Note: the PDK is modified. The flow below ran on IHP SG13G2 with a modified .lib file, in which the cells' delays, pin capacitances and power were randomly rescaled. The results are therefore not those of the original IHP SG13G2. The other PDK files (.lef, .gds, wire RC) are unchanged.

File: src/rtl/icache_refill_unit_if.sv
// Word-wide instruction memory read bus.
// master: refill unit, slave: memory.
interface icache_refill_unit_if #(
  parameter int ADDR_W = 32
);
  logic              rd;
  logic [ADDR_W-1:0] addr;
  logic              ack;
  logic [31:0]       rdata;

  modport master (
    output rd,
    output addr,
    input  ack,
    input  rdata
  );

  modport slave (
    input  rd,
    input  addr,
    output ack,
    output rdata
  );
endinterface

File: src/rtl/icache_refill_unit.sv
// I-cache line refill: fetches a full line beat by beat,
// forwards the missed word early and stalls fetch meanwhile.
module icache_refill_unit #(
  parameter int WORDS_PER_LINE = 4,
  parameter int ADDR_W         = 32
) (
  input  logic                           clock,
  input  logic                           reset,
  input  logic                           miss_req,
  input  logic [ADDR_W-1:0]              miss_addr,
  icache_refill_unit_if.master           mem,
  output logic                           line_valid,
  output logic [ADDR_W-1:0]              line_addr,
  output logic [WORDS_PER_LINE*32-1:0]   line_data,
  output logic                           fwd_valid,
  output logic [31:0]                    fwd_word,
  output logic                           stall
);
  localparam int BW = $clog2(WORDS_PER_LINE);
  localparam int LW = WORDS_PER_LINE * 32;
  localparam logic [BW-1:0] LAST = BW'(WORDS_PER_LINE - 1);
  localparam logic [ADDR_W-1:0] OFS_MASK =
    ADDR_W'(WORDS_PER_LINE * 4 - 1);

  localparam logic [1:0] IDLE  = 2'd0;
  localparam logic [1:0] FETCH = 2'd1;
  localparam logic [1:0] DONE  = 2'd2;

  logic [1:0]        state;
  logic [BW-1:0]     beat;
  logic [BW-1:0]     crit;
  logic [ADDR_W-1:0] base;
  logic [LW-1:0]     buf_q;
  logic [LW-1:0]     merged;
  logic              fetch;

  assign fetch = (state == FETCH);

  // Partial line with the arriving beat already folded in;
  // on the last beat this is the complete line.
  always_comb begin
    merged = buf_q;
    merged[32*beat +: 32] = mem.rdata;
  end

  // Memory request and status outputs decoded from state.
  always_comb begin
    mem.rd     = fetch;
    mem.addr   = '0;
    if (fetch)
      mem.addr = base + ADDR_W'({beat, 2'b00});
    stall      = (state != IDLE);
    line_valid = (state == DONE);
  end

  // Refill sequencer: latch miss, collect beats, publish line.
  always_ff @(posedge clock) begin
    if (reset) begin
      state     <= IDLE;
      beat      <= '0;
      crit      <= '0;
      base      <= '0;
      buf_q     <= '0;
      line_data <= '0;
      line_addr <= '0;
      fwd_valid <= 1'b0;
      fwd_word  <= '0;
    end else begin
      fwd_valid <= 1'b0;
      unique case (state)
        IDLE: begin
          if (miss_req) begin
            base  <= miss_addr & ~OFS_MASK;
            crit  <= miss_addr[BW+1:2];
            beat  <= '0;
            state <= FETCH;
          end
        end
        FETCH: begin
          if (mem.ack) begin
            buf_q <= merged;
            if (beat == crit) begin
              fwd_valid <= 1'b1;
              fwd_word  <= mem.rdata;
            end
            if (beat == LAST) begin
              line_data <= merged;
              line_addr <= base;
              state     <= DONE;
            end else begin
              beat <= beat + 1'b1;
            end
          end
        end
        DONE: state <= IDLE;
        default: state <= IDLE;
      endcase
    end
  end
endmodule

File: src/flat_wrapper.sv
// flat-port wrapper written by rule: the top's interface ports become plain ports
module icache_refill_unit_flat 
#(
  parameter int WORDS_PER_LINE = 4,
  parameter int ADDR_W         = 32
)
  (clock, reset, miss_req, miss_addr, line_valid, line_addr, line_data, fwd_valid, fwd_word, stall, mem_rd, mem_addr, mem_ack, mem_rdata);
  icache_refill_unit_if #(.ADDR_W(ADDR_W)) mem_i ();
  input  logic clock;
  input  logic reset;
  input  logic miss_req;
  input  logic [ADDR_W-1:0] miss_addr;
  output logic line_valid;
  output logic [ADDR_W-1:0] line_addr;
  output logic [WORDS_PER_LINE*32-1:0] line_data;
  output logic fwd_valid;
  output logic [31:0] fwd_word;
  output logic stall;
  output wire logic [$bits(mem_i.rd)-1:0] mem_rd;
  output wire logic [$bits(mem_i.addr)-1:0] mem_addr;
  input wire logic [$bits(mem_i.ack)-1:0] mem_ack;
  input wire logic [$bits(mem_i.rdata)-1:0] mem_rdata;
  assign mem_rd = mem_i.rd;
  assign mem_addr = mem_i.addr;
  assign mem_i.ack = mem_ack;
  assign mem_i.rdata = mem_rdata;
  icache_refill_unit #(.WORDS_PER_LINE(WORDS_PER_LINE), .ADDR_W(ADDR_W)) u_core (.clock(clock), .reset(reset), .miss_req(miss_req), .miss_addr(miss_addr), .mem(mem_i), .line_valid(line_valid), .line_addr(line_addr), .line_data(line_data), .fwd_valid(fwd_valid), .fwd_word(fwd_word), .stall(stall));
endmodule
File: config.mk
export PLATFORM = ihp-sg13g2
export DESIGN_NAME = icache_refill_unit_flat
export DESIGN_NICKNAME = d
export VERILOG_FILES = /design/src/rtl/icache_refill_unit_if.sv /design/src/rtl/icache_refill_unit.sv /design/src/flat_wrapper.sv
export SDC_FILE = /design/constraint.sdc
export NUM_CORES = 1
export LEC_CHECK = 0
export BUFFER_PORTS_ARGS = -buffer_cell sg13g2_buf_2
export CORE_ASPECT_RATIO = 0.5
export CORE_MARGIN = 20
export CORE_UTILIZATION = 49
export DETAILED_ROUTE_END_ITERATION = 10
export LIB_FILES = /design/modified/sg13g2_stdcell_typ_1p20V_25C.lib
export PLACE_DENSITY = 0.87
export SYNTH_ARGS = -nofsm -noshare
export SYNTH_HDL_FRONTEND = slang
export SYNTH_SLANG_ARGS = --single-unit
export TNS_END_PERCENT = 10
File: constraint.sdc
create_clock -name clock -period 0.8 [get_ports clock]
set_input_delay 0.12 -clock clock [delete_from_list [all_inputs] [get_ports clock]]
set_output_delay 0.12 -clock clock [all_outputs]
set_load 0.005 [all_outputs]
File: ihp-sg13g2_excerpts/config.mk
# Some lines of ihp-sg13g2/config.mk
# A value set with ?= is a default, which the design's own settings replace.
export DONT_USE_CELLS += \
sg13g2_lgcp_1 \
sg13g2_sighold \
sg13g2_slgcp_1 \
sg13g2_dfrbp_2
export CORE_MARGIN ?= 17.5
export PLACE_DENSITY ?= 0.65
export MIN_ROUTING_LAYER    ?= Metal2
export MAX_ROUTING_LAYER    ?= Metal5
File: ihp-sg13g2_excerpts/tech.lef
# Some lines of ihp-sg13g2/lef/sg13g2_tech.lef
LAYER Metal1
  TYPE ROUTING ;
  DIRECTION HORIZONTAL ;
  PITCH 0.42 ;
  WIDTH 0.16 ;
END Metal1
LAYER Metal2
  TYPE ROUTING ;
  DIRECTION VERTICAL ;
  PITCH 0.48 ;
  WIDTH 0.20 ;
END Metal2
LAYER Metal3
  TYPE ROUTING ;
  DIRECTION HORIZONTAL ;
  PITCH 0.42 ;
  WIDTH 0.20 ;
END Metal3
LAYER Metal4
  TYPE ROUTING ;
  DIRECTION VERTICAL ;
  PITCH 0.48 ;
  WIDTH 0.20 ;
END Metal4
LAYER Metal5
  TYPE ROUTING ;
  DIRECTION HORIZONTAL ;
  PITCH 0.42 ;
  WIDTH 0.20 ;
END Metal5
# Some lines of ihp-sg13g2/lef/sg13g2_stdcell.lef
SITE CoreSite
  CLASS CORE ;
  SIZE 0.48 BY 3.78 ;
END CoreSite
File: ihp-sg13g2_excerpts/setRC.tcl
# Some lines of ihp-sg13g2/setRC.tcl
# kohm/um and pF/um, for estimates until the routed wires are extracted.
set_layer_rc -layer Metal2 -resistance 2.53519E-03 -capacitance 1.69121E-04
set_layer_rc -layer Metal3 -resistance 1.54329E-03 -capacitance 1.82832E-04
set_layer_rc -layer Metal4 -resistance 6.31424E-04 -capacitance 1.66454E-04
set_layer_rc -layer Metal5 -resistance 6.84051E-04 -capacitance 8.57431E-05
set_wire_rc -signal -resistance 2.07259E-03 -capacitance 1.73072E-04
set_wire_rc -clock -resistance 2.48603E-03 -capacitance 1.44812E-04
File: ihp-sg13g2_excerpts/modified/cells.lib
/* Modified .lib (not the original IHP SG13G2 values) */
/* Excerpt of the modified library that the flow read. It holds, for a selection of cell families,
   the type with the most instances after synthesis (run 1). It also covers part of the worst setup
   path after synthesis (run 1). Some of that path's arcs have their delay table, with only the
   index points near the path's slews and loads. Where several tables fit an arc's edges, the
   slowest sets its delay; tables that set no delay on this path are left out. Further tables are
   examples, with their first few index points only. Everything else is left out. */
/* /design/modified/sg13g2_stdcell_typ_1p20V_25C.lib (modified) */
library (sg13g2_stdcell_typ_1p20V_25C) {
  delay_model : table_lookup;
  capacitive_load_unit (1,pf);
  leakage_power_unit : "1pW";
  time_unit : "1ns";
  voltage_unit : "1V";
  nom_voltage : 1.2;
  power_lut_template (POWER_7x7ds1) {
    variable_1 : input_transition_time;
    variable_2 : total_output_net_capacitance;
  }
  lu_table_template (TIMING_DELAY_7x7ds1) {
    variable_1 : input_net_transition;
    variable_2 : total_output_net_capacitance;
  }
  power_lut_template (passive_POWER_7x1ds1) {
    variable_1 : input_transition_time;
  }
  cell (sg13g2_a21oi_1) {
    area : 9.072;
    cell_leakage_power : 117.911;
    pin (Y) {
      direction : "output";
      function : "!((A1*A2)+B1)";
      internal_power () {
        related_pin : "B1";
        rise_power (POWER_7x7ds1) {
          index_1 ("0.0186, 0.0966, 0.174");
          index_2 ("0.001, 0.0234");
          values ( \
            "0.00121263, 0.00145457", \
            "0.00118049, 0.00132001", \
            "0.00126376, 0.00127861" \
          );
        }
      }
    }
    pin (A1) {
      direction : "input";
      capacitance : 0.00217002;
      rise_capacitance : 0.00214986;
      fall_capacitance : 0.00219018;
    }
    pin (A2) {
      direction : "input";
      capacitance : 0.00219563;
      rise_capacitance : 0.00222899;
      fall_capacitance : 0.00216228;
    }
    pin (B1) {
      direction : "input";
      capacitance : 0.00207237;
      rise_capacitance : 0.00212314;
      fall_capacitance : 0.00202161;
    }
  }
  cell (sg13g2_a21oi_2) {
    area : 14.5152;
    pin (Y) {
      direction : "output";
      function : "!((A1*A2)+B1)";
      timing () {
        related_pin : "A1";
        timing_sense : negative_unate;
        timing_type : combinational;
        cell_rise (TIMING_DELAY_7x7ds1) {
          index_1 ("0.0186, 0.0966, 0.174");
          index_2 ("0.001, 0.0468");
          values ( \
            "0.051227, 0.214224", \
            "0.0807575, 0.253072", \
            "0.0962875, 0.285625" \
          );
        }
      }
    }
    pin (A1) {
      direction : "input";
      capacitance : 0.00418539;
      rise_capacitance : 0.00414584;
      fall_capacitance : 0.00422493;
    }
    pin (A2) {
      direction : "input";
      capacitance : 0.0043778;
      rise_capacitance : 0.00444338;
      fall_capacitance : 0.00431222;
    }
    pin (B1) {
      direction : "input";
      capacitance : 0.00406088;
      rise_capacitance : 0.00416279;
      fall_capacitance : 0.00395896;
    }
  }
  cell (sg13g2_and2_1) {
    area : 9.072;
    cell_leakage_power : 170.636;
    pin (X) {
      direction : "output";
      function : "(A*B)";
    }
    pin (A) {
      direction : "input";
      capacitance : 0.00167809;
      rise_capacitance : 0.00167928;
      fall_capacitance : 0.00167689;
    }
    pin (B) {
      direction : "input";
      capacitance : 0.00167384;
      rise_capacitance : 0.00170907;
      fall_capacitance : 0.00163861;
    }
  }
  cell (sg13g2_and4_1) {
    area : 14.5152;
    pin (X) {
      direction : "output";
      function : "(A*B*C*D)";
      timing () {
        related_pin : "D";
        timing_sense : positive_unate;
        timing_type : combinational;
        cell_rise (TIMING_DELAY_7x7ds1) {
          index_1 ("0.0186, 0.0966, 0.174");
          index_2 ("0.001, 0.0234");
          values ( \
            "0.163413, 0.260343", \
            "0.196114, 0.293492", \
            "0.220132, 0.318734" \
          );
        }
      }
    }
    pin (A) {
      direction : "input";
      capacitance : 0.00156405;
      rise_capacitance : 0.00155522;
      fall_capacitance : 0.00157287;
    }
    pin (B) {
      direction : "input";
      capacitance : 0.00164722;
      rise_capacitance : 0.00166997;
      fall_capacitance : 0.00162446;
    }
    pin (C) {
      direction : "input";
      capacitance : 0.00164419;
      rise_capacitance : 0.00167308;
      fall_capacitance : 0.00161529;
    }
    pin (D) {
      direction : "input";
      capacitance : 0.00164944;
      rise_capacitance : 0.00168456;
      fall_capacitance : 0.00161431;
    }
  }
  cell (sg13g2_buf_1) {
    area : 7.2576;
    cell_leakage_power : 82.7377;
    pin (X) {
      direction : "output";
      function : "A";
    }
    pin (A) {
      direction : "input";
      capacitance : 0.00181071;
      rise_capacitance : 0.00183418;
      fall_capacitance : 0.00178724;
    }
  }
  cell (sg13g2_buf_8) {
    area : 23.5872;
    pin (X) {
      direction : "output";
      function : "A";
      timing () {
        related_pin : "A";
        timing_sense : positive_unate;
        timing_type : combinational;
        cell_rise (TIMING_DELAY_7x7ds1) {
          index_1 ("0.0186, 0.0966");
          index_2 ("0.001, 0.1872");
          values ( \
            "0.0368745, 0.0849493", \
            "0.0618278, 0.110679" \
          );
        }
      }
    }
    pin (A) {
      direction : "input";
      capacitance : 0.00685262;
      rise_capacitance : 0.00696708;
      fall_capacitance : 0.00673818;
    }
  }
  cell (sg13g2_dfrbpq_1) {
    area : 48.9888;
    cell_leakage_power : 479.885;
    pin (Q) {
      direction : "output";
      function : "IQ";
      timing () {
        related_pin : "CLK";
        timing_sense : non_unate;
        timing_type : rising_edge;
        cell_rise (TIMING_DELAY_7x7ds1) {
          index_1 ("0.0186, 0.0966");
          index_2 ("0.001, 0.0234");
          values ( \
            "0.134428, 0.190538", \
            "0.166739, 0.223344" \
          );
        }
      }
    }
    pin (CLK) {
      direction : "input";
      capacitance : 0.00246502;
      rise_capacitance : 0.00264272;
      fall_capacitance : 0.00225769;
      internal_power () {
        rise_power (passive_POWER_7x1ds1) {
          index_1 ("0.0186, 0.0966");
          values ( \
            "0.00916884, 0.00884821" \
          );
        }
      }
    }
    pin (D) {
      direction : "input";
      capacitance : 0.00126346;
      rise_capacitance : 0.00125448;
      fall_capacitance : 0.00127245;
    }
    pin (RESET_B) {
      direction : "input";
      capacitance : 0.00452713;
      rise_capacitance : 0.00453597;
      fall_capacitance : 0.00451976;
    }
    ff (IQ,IQN) {
      clear : "RESET_B'";
      clocked_on : "CLK";
      next_state : "D";
    }
  }
  cell (sg13g2_inv_1) {
    area : 5.4432;
    cell_leakage_power : 63.6332;
    pin (Y) {
      direction : "output";
      function : "!(A)";
      timing () {
        related_pin : "A";
        timing_sense : negative_unate;
        timing_type : combinational;
        cell_rise (TIMING_DELAY_7x7ds1) {
          index_1 ("0.0186, 0.0966");
          index_2 ("0.001, 0.0234, 0.039");
          values ( \
            "0.0143953, 0.0594278, 0.0896959", \
            "0.0278834, 0.0891653, 0.120639" \
          );
        }
      }
    }
    pin (A) {
      direction : "input";
      capacitance : 0.00237998;
      rise_capacitance : 0.00242294;
      fall_capacitance : 0.00233704;
    }
  }
  cell (sg13g2_nand2_1) {
    area : 7.2576;
    cell_leakage_power : 95.0574;
    pin (Y) {
      direction : "output";
      function : "!(A*B)";
      internal_power () {
        related_pin : "B";
        rise_power (POWER_7x7ds1) {
          index_1 ("0.0186, 0.0966");
          index_2 ("0.001, 0.0234");
          values ( \
            "0.00132352, 0.00142363", \
            "0.00122002, 0.00133127" \
          );
        }
      }
    }
    pin (A) {
      direction : "input";
      capacitance : 0.00193357;
      rise_capacitance : 0.00196152;
      fall_capacitance : 0.00190563;
    }
    pin (B) {
      direction : "input";
      capacitance : 0.00199534;
      rise_capacitance : 0.00207434;
      fall_capacitance : 0.00191633;
    }
  }
  cell (sg13g2_nand2_2) {
    area : 10.8864;
    pin (Y) {
      direction : "output";
      function : "!(A*B)";
      timing () {
        related_pin : "B";
        timing_sense : negative_unate;
        timing_type : combinational;
        cell_fall (TIMING_DELAY_7x7ds1) {
          index_1 ("0.0186, 0.0966");
          index_2 ("0.001, 0.0468");
          values ( \
            "0.0291796, 0.115871", \
            "0.0498993, 0.148033" \
          );
        }
      }
    }
    pin (A) {
      direction : "input";
      capacitance : 0.00374639;
      rise_capacitance : 0.00380843;
      fall_capacitance : 0.00368435;
    }
    pin (B) {
      direction : "input";
      capacitance : 0.0038278;
      rise_capacitance : 0.00398805;
      fall_capacitance : 0.00366755;
    }
  }
  cell (sg13g2_nor3_1) {
    area : 9.072;
    cell_leakage_power : 87.4774;
    pin (Y) {
      direction : "output";
      function : "!(A+B+C)";
      timing () {
        related_pin : "A";
        timing_sense : negative_unate;
        timing_type : combinational;
        cell_rise (TIMING_DELAY_7x7ds1) {
          index_1 ("0.0186, 0.0966");
          index_2 ("0.001, 0.0234, 0.039");
          values ( \
            "0.0545043, 0.195677, 0.292621", \
            "0.0726614, 0.215119, 0.312366" \
          );
        }
      }
    }
    pin (A) {
      direction : "input";
      capacitance : 0.00249911;
      rise_capacitance : 0.00246521;
      fall_capacitance : 0.00253301;
    }
    pin (B) {
      direction : "input";
      capacitance : 0.00250848;
      rise_capacitance : 0.0025005;
      fall_capacitance : 0.00251646;
    }
    pin (C) {
      direction : "input";
      capacitance : 0.00240597;
      rise_capacitance : 0.00247023;
      fall_capacitance : 0.00234171;
    }
  }
  cell (sg13g2_o21ai_1) {
    area : 9.072;
    cell_leakage_power : 91.1808;
    pin (Y) {
      direction : "output";
      function : "!((A1+A2)*B1)";
      timing () {
        related_pin : "A1";
        timing_sense : negative_unate;
        timing_type : combinational;
        cell_rise (TIMING_DELAY_7x7ds1) {
          index_1 ("0.0186, 0.0966");
          index_2 ("0.001, 0.0234");
          values ( \
            "0.0507995, 0.169957", \
            "0.0724647, 0.194584" \
          );
        }
      }
    }
    pin (A1) {
      direction : "input";
      capacitance : 0.00222522;
      rise_capacitance : 0.00228636;
      fall_capacitance : 0.00216409;
    }
    pin (A2) {
      direction : "input";
      capacitance : 0.0022048;
      rise_capacitance : 0.00232818;
      fall_capacitance : 0.00208142;
    }
    pin (B1) {
      direction : "input";
      capacitance : 0.00211836;
      rise_capacitance : 0.00217775;
      fall_capacitance : 0.00205896;
    }
  }
  cell (sg13g2_or2_1) {
    area : 9.072;
    cell_leakage_power : 140.172;
    pin (X) {
      direction : "output";
      function : "(A+B)";
      timing () {
        related_pin : "A";
        timing_sense : positive_unate;
        timing_type : combinational;
        cell_rise (TIMING_DELAY_7x7ds1) {
          index_1 ("0.0186, 0.0966, 0.174");
          index_2 ("0.001, 0.0234");
          values ( \
            "0.042275, 0.0917557", \
            "0.0701478, 0.120021", \
            "0.0881227, 0.138648" \
          );
        }
      }
    }
    pin (A) {
      direction : "input";
      capacitance : 0.00175281;
      rise_capacitance : 0.0017461;
      fall_capacitance : 0.00175951;
    }
    pin (B) {
      direction : "input";
      capacitance : 0.00163096;
      rise_capacitance : 0.00166776;
      fall_capacitance : 0.00159414;
    }
  }
  cell (sg13g2_tiehi) {
    area : 7.2576;
    cell_leakage_power : 71.4213;
    pin (L_HI) {
      direction : "output";
      function : "1";
    }
  }
  cell (sg13g2_xnor2_1) {
    area : 14.5152;
    cell_leakage_power : 161.657;
    pin (Y) {
      direction : "output";
      function : "!(A^B)";
      timing () {
        related_pin : "A";
        timing_sense : positive_unate;
        timing_type : combinational;
        when : "B";
        cell_rise (TIMING_DELAY_7x7ds1) {
          index_1 ("0.0186, 0.0966");
          index_2 ("0.001, 0.0234, 0.039");
          values ( \
            "0.0707371, 0.136676, 0.178637", \
            "0.100793, 0.167687, 0.209855" \
          );
        }
      }
    }
    pin (A) {
      direction : "input";
      capacitance : 0.00550935;
      rise_capacitance : 0.00554188;
      fall_capacitance : 0.00547683;
    }
    pin (B) {
      direction : "input";
      capacitance : 0.00498654;
      rise_capacitance : 0.00500742;
      fall_capacitance : 0.00496567;
    }
  }
}
(results with the modified .lib)
==> After elaboration in Yosys (flattened, before gate mapping) <==
Index checks and enable logic that the tools add are counted.
{ "word_totals": {"regBits": 351, "input_bits": 68, "output_inout_bits": 228, "wordCells": 45} }
{ "op_classes": {"n_addsub": 3, "eq_ne": 8, "shifts": 2, "mux": 11, "bitwise_logic": 2, "n_reduce_logical": 10} }
{ "ops": {"columns": ["cell", "count"], "rows": [
  ["128-bit bitwise mux", 1],
  ["32-bit by 34-bit variable shift with 128-bit output (first input constant)", 1],
  ["32-bit by 34-bit indexed part select with 128-bit output", 1],
  ["7-bit negator with 34-bit output", 1],
  ["32-bit by 4-bit adder with 32-bit output", 1],
  ["32-bit 2-to-1 mux", 1],
  ["2-bit 2-to-1 mux", 6],
  ["3-bit AND reduction", 3],
  ["2-bit case mux with 2 select lines", 2],
  ["2-bit equality test (second input constant)", 2],
  ["2-bit by 1-bit inequality test with 1-bit output (second input constant)", 2],
  ["2-bit inequality test (second input constant)", 2],
  ["2-bit AND reduction", 2],
  ["4-bit AND reduction", 1],
  ["2-bit nonzero test", 2],
  ["3-bit OR reduction", 1],
  ["2-bit by 1-bit adder with 2-bit output (second input constant)", 1],
  ["2-bit by 1-bit equality test with 1-bit output (second input constant)", 1],
  ["2-bit equality test", 1],
  ["2-bit zero test", 1],
  ["1-bit inverter", 2],
  ["1-bit 2-to-1 mux", 1]
]} }

==> Longest topological paths before layout <==
Gate-level depths: netlist (run 1).
{ "depth": {"depth_word": 4, "ltp_mapped": 9, "mapped_depth_nobuf": 4} }

==> Worst setup path before layout (run 1) <==
No wires, ideal clock.
{ "synth_path": {"kind": "register to register", "startpoint": "register u_core.beat[1]", "endpoint": "register u_core.fwd_word[10]", "setup_time_ns": 0.108, "arrival_time_ns": 0.691, "required_time_ns": 0.692, "path_slack_ns": 0.001, "path_stages_with_launch": 8, "path_buffers": 3, "synth_period_minus_slack_ns": 0.799, "path_cell_list": "dfrbpq_1 buf_16 xnor2_1 and4_1 buf_8 buf_16 nand2_2 a21oi_2"} }
{ "synth_between": {"elab_chain_len": 2} }
{ "synth_lines": {"columns": ["element", "line", "text"], "rows": [
  ["from (decl)", "icache_refill_unit.sv:30", "logic [BW-1:0] beat;"],
  ["from (signal assigned)", "icache_refill_unit.sv:91", "beat <= beat + 1'b1;"],
  ["2-bit equality test", "icache_refill_unit.sv:82", "if (beat == crit) begin"],
  ["3-bit AND reduction (no source line)", null, null],
  ["to (signal assigned)", "icache_refill_unit.sv:84", "fwd_word <= mem.rdata;"],
  ["to (decl)", "icache_refill_unit.sv:16", "output logic [31:0] fwd_word,"]
]} }
No other way between the ends.
A chain may end at the register's enable or synchronous reset.

==> Worst setup path in the final report (run 1) <==
{ "layout_path": {"startpoint": "register u_core.beat[0]", "endpoint": "register u_core.buf_q[77]"} }
{ "layout_between": {"elab_chain_len": 3, "word_cells_on_any_way": 4, "cone_classes": "add/sub (1); shift (2); mux (1)"} }
{ "layout_lines": {"columns": ["element", "line", "text"], "rows": [
  ["7-bit negator with 34-bit output (*)", "icache_refill_unit.sv:43", "merged[32*beat +: 32] = mem.rdata;"],
  ["32-bit by 34-bit indexed part select with 128-bit output or 32-bit by 34-bit variable shift with 128-bit output (tied branches)", "icache_refill_unit.sv:43", null],
  ["128-bit bitwise mux (*)", "icache_refill_unit.sv:43", null],
  ["to (signal assigned)", "icache_refill_unit.sv:81", "buf_q <= merged;"],
  ["to (decl)", "icache_refill_unit.sv:33", "logic [LW-1:0] buf_q;"]
]} }
Every way passes the cells marked *; elsewhere a longest branch is shown, timed or not.

==> Cells and area after synthesis (run 1), for the excerpt's cell types <==
{ "synth_cell_usage": {"columns": ["cell", "count", "total_area_um2"], "rows": [
  ["nand2_1", 598, 4340.0],
  ["dfrbpq_1", 319, 15627.4],
  ["a21oi_1", 288, 2612.7],
  ["buf_1", 54, 391.9],
  ["a21oi_2", 30, 435.5],
  ["nand2_2", 30, 326.6],
  ["and2_1", 30, 272.2],
  ["buf_8", 13, 306.6],
  ["nor3_1", 4, 36.3],
  ["or2_1", 3, 27.2],
  ["xnor2_1", 2, 29.0],
  ["and4_1", 1, 14.5],
  ["o21ai_1", 1, 9.1],
  ["tiehi", 1, 7.3],
  ["inv_1", 1, 5.4],
  ["types not in the excerpt (14)", 82, 1021.5],
  ["all cells", 1457, 25463.3]
]} }

==> Worst setup path after synthesis (run 1), arc by arc <==
No wires, ideal clock.
{ "synth_launch": {"kind": "register to register", "launch_clk_at_ns": 0.0000} }
{ "synth_arcs": {"columns": ["cell", "pins", "edge_in_out", "in_slew_ns", "fanout", "output_load_pF", "arc_delay_ns", "t_out_ns"], "rows": [
  ["dfrbpq_1", "CLK->Q", "rise->rise", 0.0000, 1, 0.0139, 0.1589, 0.1589],
  ["buf_16", "A->X", "rise->rise", 0.0572, 10, 0.0264, 0.0526, 0.2115],
  ["xnor2_1", "A->Y", "rise->rise", 0.0148, 2, 0.0038, 0.0774, 0.2889],
  ["and4_1", "D->X", "rise->rise", 0.0619, 1, 0.0070, 0.2075, 0.4964],
  ["buf_8", "A->X", "rise->rise", 0.0632, 5, 0.0458, 0.0628, 0.5592],
  ["buf_16", "A->X", "rise->rise", 0.0249, 10, 0.0399, 0.0440, 0.6032],
  ["nand2_2", "B->Y", "rise->fall", 0.0159, 1, 0.0042, 0.0346, 0.6378],
  ["a21oi_2", "A1->Y", "fall->rise", 0.0213, 1, 0.0012, 0.0532, 0.6909]
]} }
{ "synth_path_end": {"arrival_time_ns": 0.6909, "required_time_ns": 0.6917, "path_slack_ns": 0.0007} }

(results with the modified .lib)
==> summary.txt, run 1 <==
Run status
  – Status: finished, violations left
  – Failing checks: setup timing

Clock network
  – Clk buf depth: 3
  – Clock Tree Root: buf_16
  – CTS sink cnt: 319
  – Hold_buf cts: 0
  – H-tree levels: 3
  – CTS buffer count: 49
  – Clk slew on worst S/H paths: 0.02 ns
  – Clock Latency Late Sink: 0.16 ns
  – CTS tree: built

Final layout
  – Antenna diodes: 0
  – Post-Route Utilization: 0.737
  – Nets: 2,329
  – Finished layout cell area: about 37,000 µm²
  – Share of post-route cells with drive strength above 1: 0.431
  – Area Overhead vs Synth: 44.4%

Global routing
  – Initial antenna violation count: 0
  – GRT Total Usage: 0.134
  – First-pass GRT wire length: 112,000 µm
  – Global route overflow: 0
  – Maximum number of pins on one net before global-route repair: 9
  – Vias in the first global route: 13,687

Die
  – Core area: 49,900 µm²
  – Well-tap cell count: 0
  – # rows: between 40 and 50
  – # IOs: around 300
  – Chip height: between 200 and 250 µm
  – Starting Density: 0.510
  – Die area: 72,900 µm²
  – Die extent in x: 362 µm

Critical path
  – Critical path endpoint category: flop
  – CP arrival: approximately 1.1 ns
  – CP startpoint kind: flop
  – WS Path Type: reg -> reg
  – Req. time, crit path: 0.84 ns
  – Worst-path fanout max: 5

Place
  – GPL Wtd Cong: around 0.51
  – Dpl hpwl: 47,400 µm
  – Post-DP Area: 30,800 µm²
  – Buffers added on ports: approximately 290

Logic synthesis
  – Post-synth top area cell: dfrbpq_1
  – Distinct cells, synth: 29
  – Yosys warning total: 1
  – Main synth FF type: dfrbpq_1
  – Avg Cell Area, Syn: 17.5 µm²
  – Cells after synthesis: 1,457
  – Top cell type's share of synthesized area: 0.614
  – Yosys reg bits: 319
  – Area contributors post-synth: dfrbpq_1, nand2_1, a21oi_1, a21oi_2, buf_1
  – Seq/Total Area, Yosys: 0.614
  – Cell Area, Synth: approximately 25,000 µm²

Power and ir drop
  – Switching share of total power: 0.200
  – Reg power frac: 0.617
  – Pint: 0.0238 W
  – Combinational Power Share: 0.048
  – Leak pwr: 1320 nW
  – Clock Power Share: 0.335
  – Switching pwr: a little under 0.006 W
  – Power density cells: 808 nW/µm²
  – VDD IR-drop max: approximately 0.016 V

Route
  – Average wire per standard cell: 41.3 µm
  – DR vias/cell: 6.86
  – Number of DRC markers in iteration 0: 2,026
  – DR vias: 15,493
  – DR pass1 iterations: 5
  – Routed WL: approximately 93,000 µm
  – Remaining DRCs: 0
  – Final ANT Viol Nets: 0

STA
  – Slew HR: 0.930
  – Final hold slack: 0.107 ns
  – Setup tns final: -32.03 ns
  – RSZ-0062 raised after global routing: true
  – Max Fclk: ~1000 MHz
  – Tmin final: about 1.0 ns
  – Setup Skew: 0.00594 ns
  – Setup violators final: 316
  – Fin. Hold Viols: 0
  – Final Max Tran Viols: 0
  – Max-fanout violation count: 0
  – Slew @ Worst Pin: 0.175 ns
  – Final Cycle Share: 1.27
  – Setup ws final: -0.216 ns

Min path
  – Hold Path Class: in -> reg

Job
  – Max Cap Violations: 0
[worst paths after layout]
kind                                                  startpoint                          endpoint  slack, ns  cells past startpoint
worst max register to register       u_core.beat[0]$_SDFFE_PP0P_     u_core.buf_q[77]$_SDFFE_PP0P_      -0.22                     10
worst min register to register  u_core.line_addr[7]$_SDFFE_PP0P_  u_core.line_addr[7]$_SDFFE_PP0P_       0.26                      2
worst max-delay path                 u_core.beat[0]$_SDFFE_PP0P_     u_core.buf_q[77]$_SDFFE_PP0P_      -0.22                     10
worst min-delay path                               miss_addr[15]      u_core.base[15]$_SDFFE_PP0P_       0.11                      3
[timing repair]
action                     4_1_cts  5_1_grt
setup endpoints to repair      343      344
gates resized for setup        313      308
pin swaps                       43       64
setup buffers                   22       13
gates cloned                     0        0
[worst max-delay path: stages, from the launching register on]
cell	delay, ns
dfrbpq_1	0.16
buf_2	0.07
nand3b_1	0.06
buf_2	0.06
buf_1	0.06
buf_1	0.06
or2_1	0.08
buf_4	0.08
buf_1	0.08
nand2_2	0.07
a21oi_2	0.12
[sequential cells by signal, summed over array words and instances (netlist names)]
register / flops
u_core.base: 28
u_core.fwd_valid: 1
u_core.line_addr: 28
u_core.state: 2
u_core.fwd_word: 32
u_core.line_data: 128
u_core.buf_q: 96
u_core.beat: 2
u_core.crit: 2
[stage by stage]
step                power, W  instances  setup WS, ns
floorplan             0.0189       1780      0.000717
global placement      0.0193       2177        -0.120
detailed placement    0.0193       2177        -0.154
CTS                   0.0288       2248       -0.0540
global route          0.0302       2260        -0.229
finish                0.0297       2260        -0.216
[per-layer routing]
| metal | vias to the layer above | wire (µm) | GRT usage |
|---|---|---|---|
| Metal4 | 47 | 15900 | 0.0307 |
| Metal1 | 6234 | - | - |
| Metal2 | 7550 | 44900 | 0.372 |
| Metal3 | 1662 | 32200 | 0.162 |
| Metal5 | - | 228 | 0.0000928 |
[power groups by stage]
stage                     combinational (W)  clock [W]  sequential, W
after floorplan                    0.000508          0         0.0184
after global placement             0.000899          0         0.0184
after detailed placement           0.000927          0         0.0184
after CTS                           0.00107    0.00944         0.0183
after global routing                0.00151     0.0103         0.0183
final                               0.00142    0.00997         0.0183
[kinds of logic (layout without fill, tap and decap cells)]
logic type,Yosys count,after routing,synth area share
compound gates,319,319,0.120
xor+xnor,2,2,0.00114
buf+inv,131,611,0.0601
flops,319,319,0.614
other cells,2,325,0.000570
simple gates,684,684,0.204
[cell usage after synthesis (3+ instances only)]
library cell and number:
nand2b_1 3, dfrbpq_1 319, buf_1 54, a21oi_2 30
nand2_2 30, nand2_1 598, a21oi_1 288, buf_2 39
buf_16 4, and2_1 30, nor2b_1 3, buf_8 13
or2_1 3, nor3_1 4, buf_4 20
[final cells by class]
type | count | area, µm²
Tie cell | 325 | 2360
Multi-Input combinational cell | 1005 | 10200
Sequential cell | 319 | 15600
Clock inverter | 1 | 5.44
Timing Repair Buffer | 560 | 6360
Inverter | 1 | 5.44
Clock buffer | 49 | 2220
Fill cell | 1677 | 13100
[placed cells by master (no fill, tap or decap), drive strengths merged, types with 2 or more instances in the layout]
cell    count
nand2     628
buf       609
tiehi     319
dfrbpq    319
a21oi     318
and2       30
tielo       6
nor3        5
nor2        4
or2         3
nor2b       3
nand2b      3
nand3       2
or3         2
xnor2       2
inv         2
No activity file was read; power rests on OpenSTA's default activity.
==> inputs of run 2 (changes only) <==
- SKIP_CTS_REPAIR_TIMING: unset -> 1
(results with the modified .lib)
==> run 2 against run 1 <==
Against the previous run:
- the run still ends with setup timing unresolved
- clock power shrank 2%
- power fell by 1.1%
- sequential power barely moved
- clock skew hardly changed
- count of clock-buffer cells in the layout unchanged
- sequential share of layout area increased by 0.61 points
- via count is 6.3% lower
- global-route usage fell by 2.7 points
- register-to-register slack about the same
- critical path depth is 1 lower
- fmax rose by 0.85%
- combinational power is 8% lower
- critical path type unchanged
==> summary.txt, run 2 (same netlist as run 1, synthesis figures left out) <==
Place
  – Placed insts: around 2,200
  – Buffers added on ports: 287
  – Post-Place Worst Slack: -0.154 ns
  – GPL Wtd Cong: 0.514
  – Dpl hpwl: 47,400 µm

Critical path
  – Worst path slowest cell: dfrbpq_2
  – CP arrival: around 1.0 ns
  – Critical path's largest stage delay: 0.16 ns
  – Req. time, crit path: 0.83 ns
  – Worst-path fanout max: 7
  – Crit-path most repeated cell: buf_2
  – CP Cell Sequence: buf_2, nand3_1, buf_2, nor2_2, buf_8, buf_16, buf_4, nand2_1, a21oi_1
  – WS Path Type: reg -> reg
  – CP startpoint kind: flop
  – Critical path endpoint category: flop

Final layout
  – Commonest non-fill, non-tap cell in the layout: nand2_1
  – Flip-flop count of the largest register, all copies and words added: 128
  – Largest register by flop count: u_core.line_data
  – Share of post-route cells with drive strength above 1: 0.404
  – Nets: roughly 2,300
  – Largest regs: u_core.line_data: 128 flops, u_core.buf_q: 96 flops, u_core.fwd_word: 32 flops
  – Area Overhead vs Synth: 42.4%
  – Antenna diodes: 0
  – Most frequent cells in the layout: nand2_1, buf_2, tiehi
  – Cell Count, Final, Fillers Out: ~2,200

STA
  – Setup tns final: -28.53 ns
  – Setup violators final: 316
  – Final Cycle Share: 1.26
  – Max-fanout violation count: 0
  – Setup ws final: -0.207 ns
  – Slew HR: 0.936
  – Tmin final: 1.01 ns
  – Max Fclk: just under 1000 MHz
  – RSZ-0062 raised after global routing: true
  – Slew @ Worst Pin: 0.162 ns
  – Final hold slack: 0.102 ns
  – Fin. Hold Viols: 0
  – Final Max Tran Viols: 0
  – Setup Skew: 0.00618 ns

Clock network
  – Clock Latency Late Sink: between 0.15 and 0.2 ns
  – CTS tree: built
  – CTS sink cnt: 319
  – Clk slew on worst S/H paths: about 0.020 ns
  – Clk buf depth: 3
  – CTS buffer count: 49
  – Clock Tree Root: buf_16
  – H-tree levels: 3

Global routing
  – Global route overflow: 0
  – Vias in the first global route: 12,065
  – Maximum number of pins on one net before global-route repair: 9
  – First-pass GRT wire length: 90,300 µm
  – GRT Total Usage: 0.107
  – Initial antenna violation count: 0

Route
  – DR pass1 iterations: 5
  – Average wire per standard cell: 36.6 µm
  – DR vias: 14,524
  – Final ANT Viol Nets: 0
  – DR vias/cell: 6.48
  – Routed WL: 82,100 µm
  – Number of DRC markers in iteration 0: 1,678
  – Remaining DRCs: 0

Job
  – Max Cap Violations: 0

Power and ir drop
  – VDD IR-drop max: 0.0235 V
  – Leak pwr: 1330 nW
  – Power density cells: 811 nW/µm²

Die
  – Well-tap cell count: 0
  – # rows: 41
  – Die area: 72,900 µm²
  – Chip height: 201 µm
  – Core area: around 50,000 µm²
  – Starting Density: 0.510
  – # IOs: 296
  – Die extent in x: 362 µm

Run status
  – Status: finished, violations left
  – Failing checks: setup timing

Min path
  – Hold Path Class: in -> reg
run 2: changes by cell type in the layout (fill, tap and decap cells not counted), sizes merged:
cell,change
buf,-17
run 2: cell type report:
type                       instances  area, µm²
multi-input combinational       1005       9940
clock inverter                     1       5.44
timing repair buffer             543       6090
fill                            1774      13700
tie                              325       2360
inverter                           1       5.44
sequential                       319      15600
clock buffer                      49       2220
run 2: path summary, 6_finish.rpt:
kind / startpoint / to / slack (ns) / cells after the start
worst max-delay path: u_core.state[0]$_SDFFE_PP0P_ / u_core.line_data[118]$_SDFFE_PP0P_ / -0.21 / 9
worst min-delay path: miss_addr[17] / u_core.base[17]$_SDFFE_PP0P_ / 0.10 / 3
worst max register to register: u_core.state[0]$_SDFFE_PP0P_ / u_core.line_data[118]$_SDFFE_PP0P_ / -0.21 / 9
worst min register to register: u_core.buf_q[51]$_SDFFE_PP0P_ / u_core.buf_q[51]$_SDFFE_PP0P_ / 0.25 / 2
run 2: metrics by stage:
stage	instance area, µm²	utilization	power [W]
global route	36300	0.726	0.0300
floorplan	27800	-	0.0189
global placement	30800	0.617	0.0193
detailed placement	30800	0.617	0.0193
CTS	33000	0.661	0.0287
finish	36300	0.726	0.0294
run 2: layer usage:
layer,global-route usage,share of wire,vias to the layer above,routed length [µm]
Metal4,0.00570,0.13,30,10800
Metal2,0.305,0.52,7028,43000
Metal1,-,-,6201,-
Metal5,0,0.0019,-,156
Metal3,0.138,0.34,1265,28100
run 2: critical path, delay by kind of cell, from the launching register on:
family,cells,cell delay [ns]
buffers and inverters,5,0.32
AOI/OAI and AO/OA,1,0.13
and+or+nand+nor,3,0.27
DFF,1,0.16
run 2: power breakdown:
part,switching [W],internal (W)
sequential,0.0000943,0.0182
combinational,0.000966,0.000341
clock,0.00459,0.00519
total,0.00565,0.0238
==> inputs of run 3 (changes only) <==
- CORE_UTILIZATION: 49 -> 50
- PLACE_DENSITY: 0.87 -> 0.86
- clock period: 0.8 -> 1.05 ns (I/O delays scaled with it)
(results with the modified .lib)
==> run 3 against run 2 <==
Against the previous run:
- the flow now finishes without violations
- power shrank 26%
- fmax rose by 0.86%
- via count decreased by 18%
- critical endpoint is now u_core.fwd_word[30]$_SDFFE_PP0P_
- largest cell class unchanged
- highest routed layer is now Metal4
==> summary.txt, run 3 (same netlist as run 1, synthesis figures left out) <==
Run status
  – Status: completed

Route
  – Final ANT Viol Nets: 0
  – Metal4 WL: 2220 µm
  – DR vias: 11,868
  – Metal3 routed wirelength: 21,900 µm
  – Number of DRC markers in iteration 0: 606
  – Routed WL: 57,900 µm
  – Remaining DRCs: 0
  – DR vias/cell: 5.44
  – DR pass1 iterations: 4
  – Average wire per standard cell: 26.5 µm
  – WL Metal2: ~34,000 µm

Final layout
  – Largest regs: u_core.line_data: 128 flops, u_core.buf_q: 96 flops, u_core.fwd_word: 32 flops
  – Antenna diodes: 0
  – Largest register by flop count: u_core.line_data
  – Cell Count, Final, Fillers Out: between 2,000 and 2,500
  – Flip-flop count of the largest register, all copies and words added: 128
  – Area Overhead vs Synth: 28.1%
  – Nets: ~2,300
  – Share of post-route cells with drive strength above 1: 0.199
  – Commonest non-fill, non-tap cell in the layout: nand2_1
  – Most frequent cells in the layout: nand2_1, tiehi, dfrbpq_1

Critical path
  – Critical path's largest stage delay: 0.23 ns
  – CP startpoint kind: flop
  – R2R Path Start: u_core.beat[1]$_SDFFE_PP0P_
  – WS Path Type: reg -> reg
  – Req. time, crit path: 1.09 ns
  – Buffers plus inverters on the worst setup path: 2
  – Top delay family on crit path: simple AND/OR/NAND/NOR gates
  – Worst reg2reg path endpoint: u_core.fwd_word[30]$_SDFFE_PP0P_
  – Worst path slowest cell: and4_1
  – CP arrival: 1.04 ns
  – Worst-path fanout max: 8
  – Critical path endpoint category: flop
  – CP Cell Sequence: xnor2_1, and4_1, buf_1, buf_2, nand2_2, a21oi_2
  – FF-to-FF path depth: 6
  – R2r setup slk: 0.05 ns

Power and ir drop
  – Switching pwr: 0.00370 W
  – Leak pwr: 1390 nW
  – Pint: 0.0180 W
  – Power density cells: about 670 nW/µm²
  – Switching share of total power: 0.171
  – Clock Power Share: 0.325
  – Combinational Power Share: 0.033
  – VDD IR-drop max: 0.0137 V
  – Tot Pwr: 0.0217 W
  – Reg power frac: 0.643

Clock network
  – CTS sink cnt: 319
  – Clock Tree Root: buf_16
  – CTS tree: built
  – CTS buffer count: 49
  – Clock Latency Late Sink: 0.15 ns
  – Clk buf depth: 3
  – H-tree levels: 3
  – Clk slew on worst S/H paths: 0.02 ns

STA
  – Max-fanout violation count: 0
  – RSZ-0062 raised after global routing: false
  – Final Cycle Share: 0.951
  – Tmin final: 0.999 ns
  – Setup Skew: 0.00449 ns
  – Slew @ Worst Pin: between 0.2 and 0.25 ns
  – Max Fclk: 1000 MHz
  – Fin. Hold Viols: 0
  – Setup tns final: 0 ns
  – Slew HR: 0.901
  – Final hold slack: 0.146 ns
  – Setup violators final: 0
  – Final Max Tran Viols: 0

Die
  – # rows: 41
  – # IOs: 296
  – Chip height: 200 µm
  – Die extent in x: 359 µm
  – Well-tap cell count: 0
  – Starting Density: 0.516
  – Die area: 71,700 µm²
  – Core area: 49,400 µm²

Global routing
  – GRT Total Usage: 0.104
  – First-pass GRT wire length: 87,300 µm
  – Global route overflow: 0
  – Maximum number of pins on one net before global-route repair: 9
  – Vias in the first global route: ~12,000
  – Initial antenna violation count: 0

Place
  – Buffers added on ports: 287
  – Placed insts: roughly 2,100
  – Dpl hpwl: 45,600 µm
  – GPL Wtd Cong: roughly 0.51

Min path
  – Worst hold start: miss_addr[29]
  – Hold Path End: u_core.base[29]$_SDFFE_PP0P_
  – Hold depth: 3
  – Hold Path Class: in -> reg

Job
  – Max Cap Violations: 0
run 3: area by class of cell:
class	instances	area, µm²
fillers	2395	16800
flip-flops and latches	319	15600
multi-input cells	1005	8310
repair buffers	483	4080
tie cells	325	2360
clock buffers	49	2220
clock inverters	1	5.44
inverters	1	5.44
run 3: how the worst max path moves through the flow:
stage | depth (start not counted) | slack, ns | startpoint | endpoint
3_5_place_dp | 6 | 0.03 | u_core.beat[1]$_SDFFE_PP0P_ | u_core.fwd_word[30]$_SDFFE_PP0P_
4_1_cts | 6 | -0.06 | u_core.state[0]$_SDFFE_PP0P_ | mem_addr[20]
5_1_grt | 6 | 0.001 | u_core.beat[1]$_SDFFE_PP0P_ | u_core.fwd_word[30]$_SDFFE_PP0P_
2_1_floorplan | 7 | 0.25 | u_core.beat[1]$_SDFFE_PP0P_ | u_core.fwd_word[10]$_SDFFE_PP0P_
3_3_place_gp | 7 | 0.07 | mem_ack | u_core.line_addr[15]$_SDFFE_PP0P_
6_report | 6 | 0.05 | u_core.beat[1]$_SDFFE_PP0P_ | u_core.fwd_word[30]$_SDFFE_PP0P_
run 3: power groups by stage:
| stage | registers [W] | logic, W | clock network [W] |
|---|---|---|---|
| 2_1_floorplan | 0.0140 | 0.000387 | 0 |
| 3_3_place_gp | 0.0140 | 0.000654 | 0 |
| 3_5_place_dp | 0.0140 | 0.000674 | 0 |
| 4_1_cts | 0.0139 | 0.000680 | 0.00713 |
| 5_1_grt | 0.0140 | 0.000818 | 0.00757 |
| 6_report | 0.0139 | 0.000713 | 0.00705 |
run 3: layer usage:
layer	vias up	track usage	share of wire
Metal5	-	0	0
Metal4	0	0.00144	0.038
Metal3	320	0.145	0.38
Metal2	5466	0.285	0.58
Metal1	6082	-	-
run 3: worst min-delay path, stage by stage:
cell	delay (ns)
buf_2	0.04
nand2_1	0.02
a21oi_1	0.05
run 3: through the flow:
| stage | setup slack (ns) | utilization | area, µm² |
|---|---|---|---|
| floorplan | 0.251 | - | 27800 |
| global placement | 0.0713 | 0.614 | 30300 |
| detailed placement | 0.0290 | 0.614 | 30300 |
| CTS | -0.0603 | 0.659 | 32600 |
| global route | 0.00108 | 0.660 | 32600 |
| finish | 0.0515 | 0.660 | 32600 |
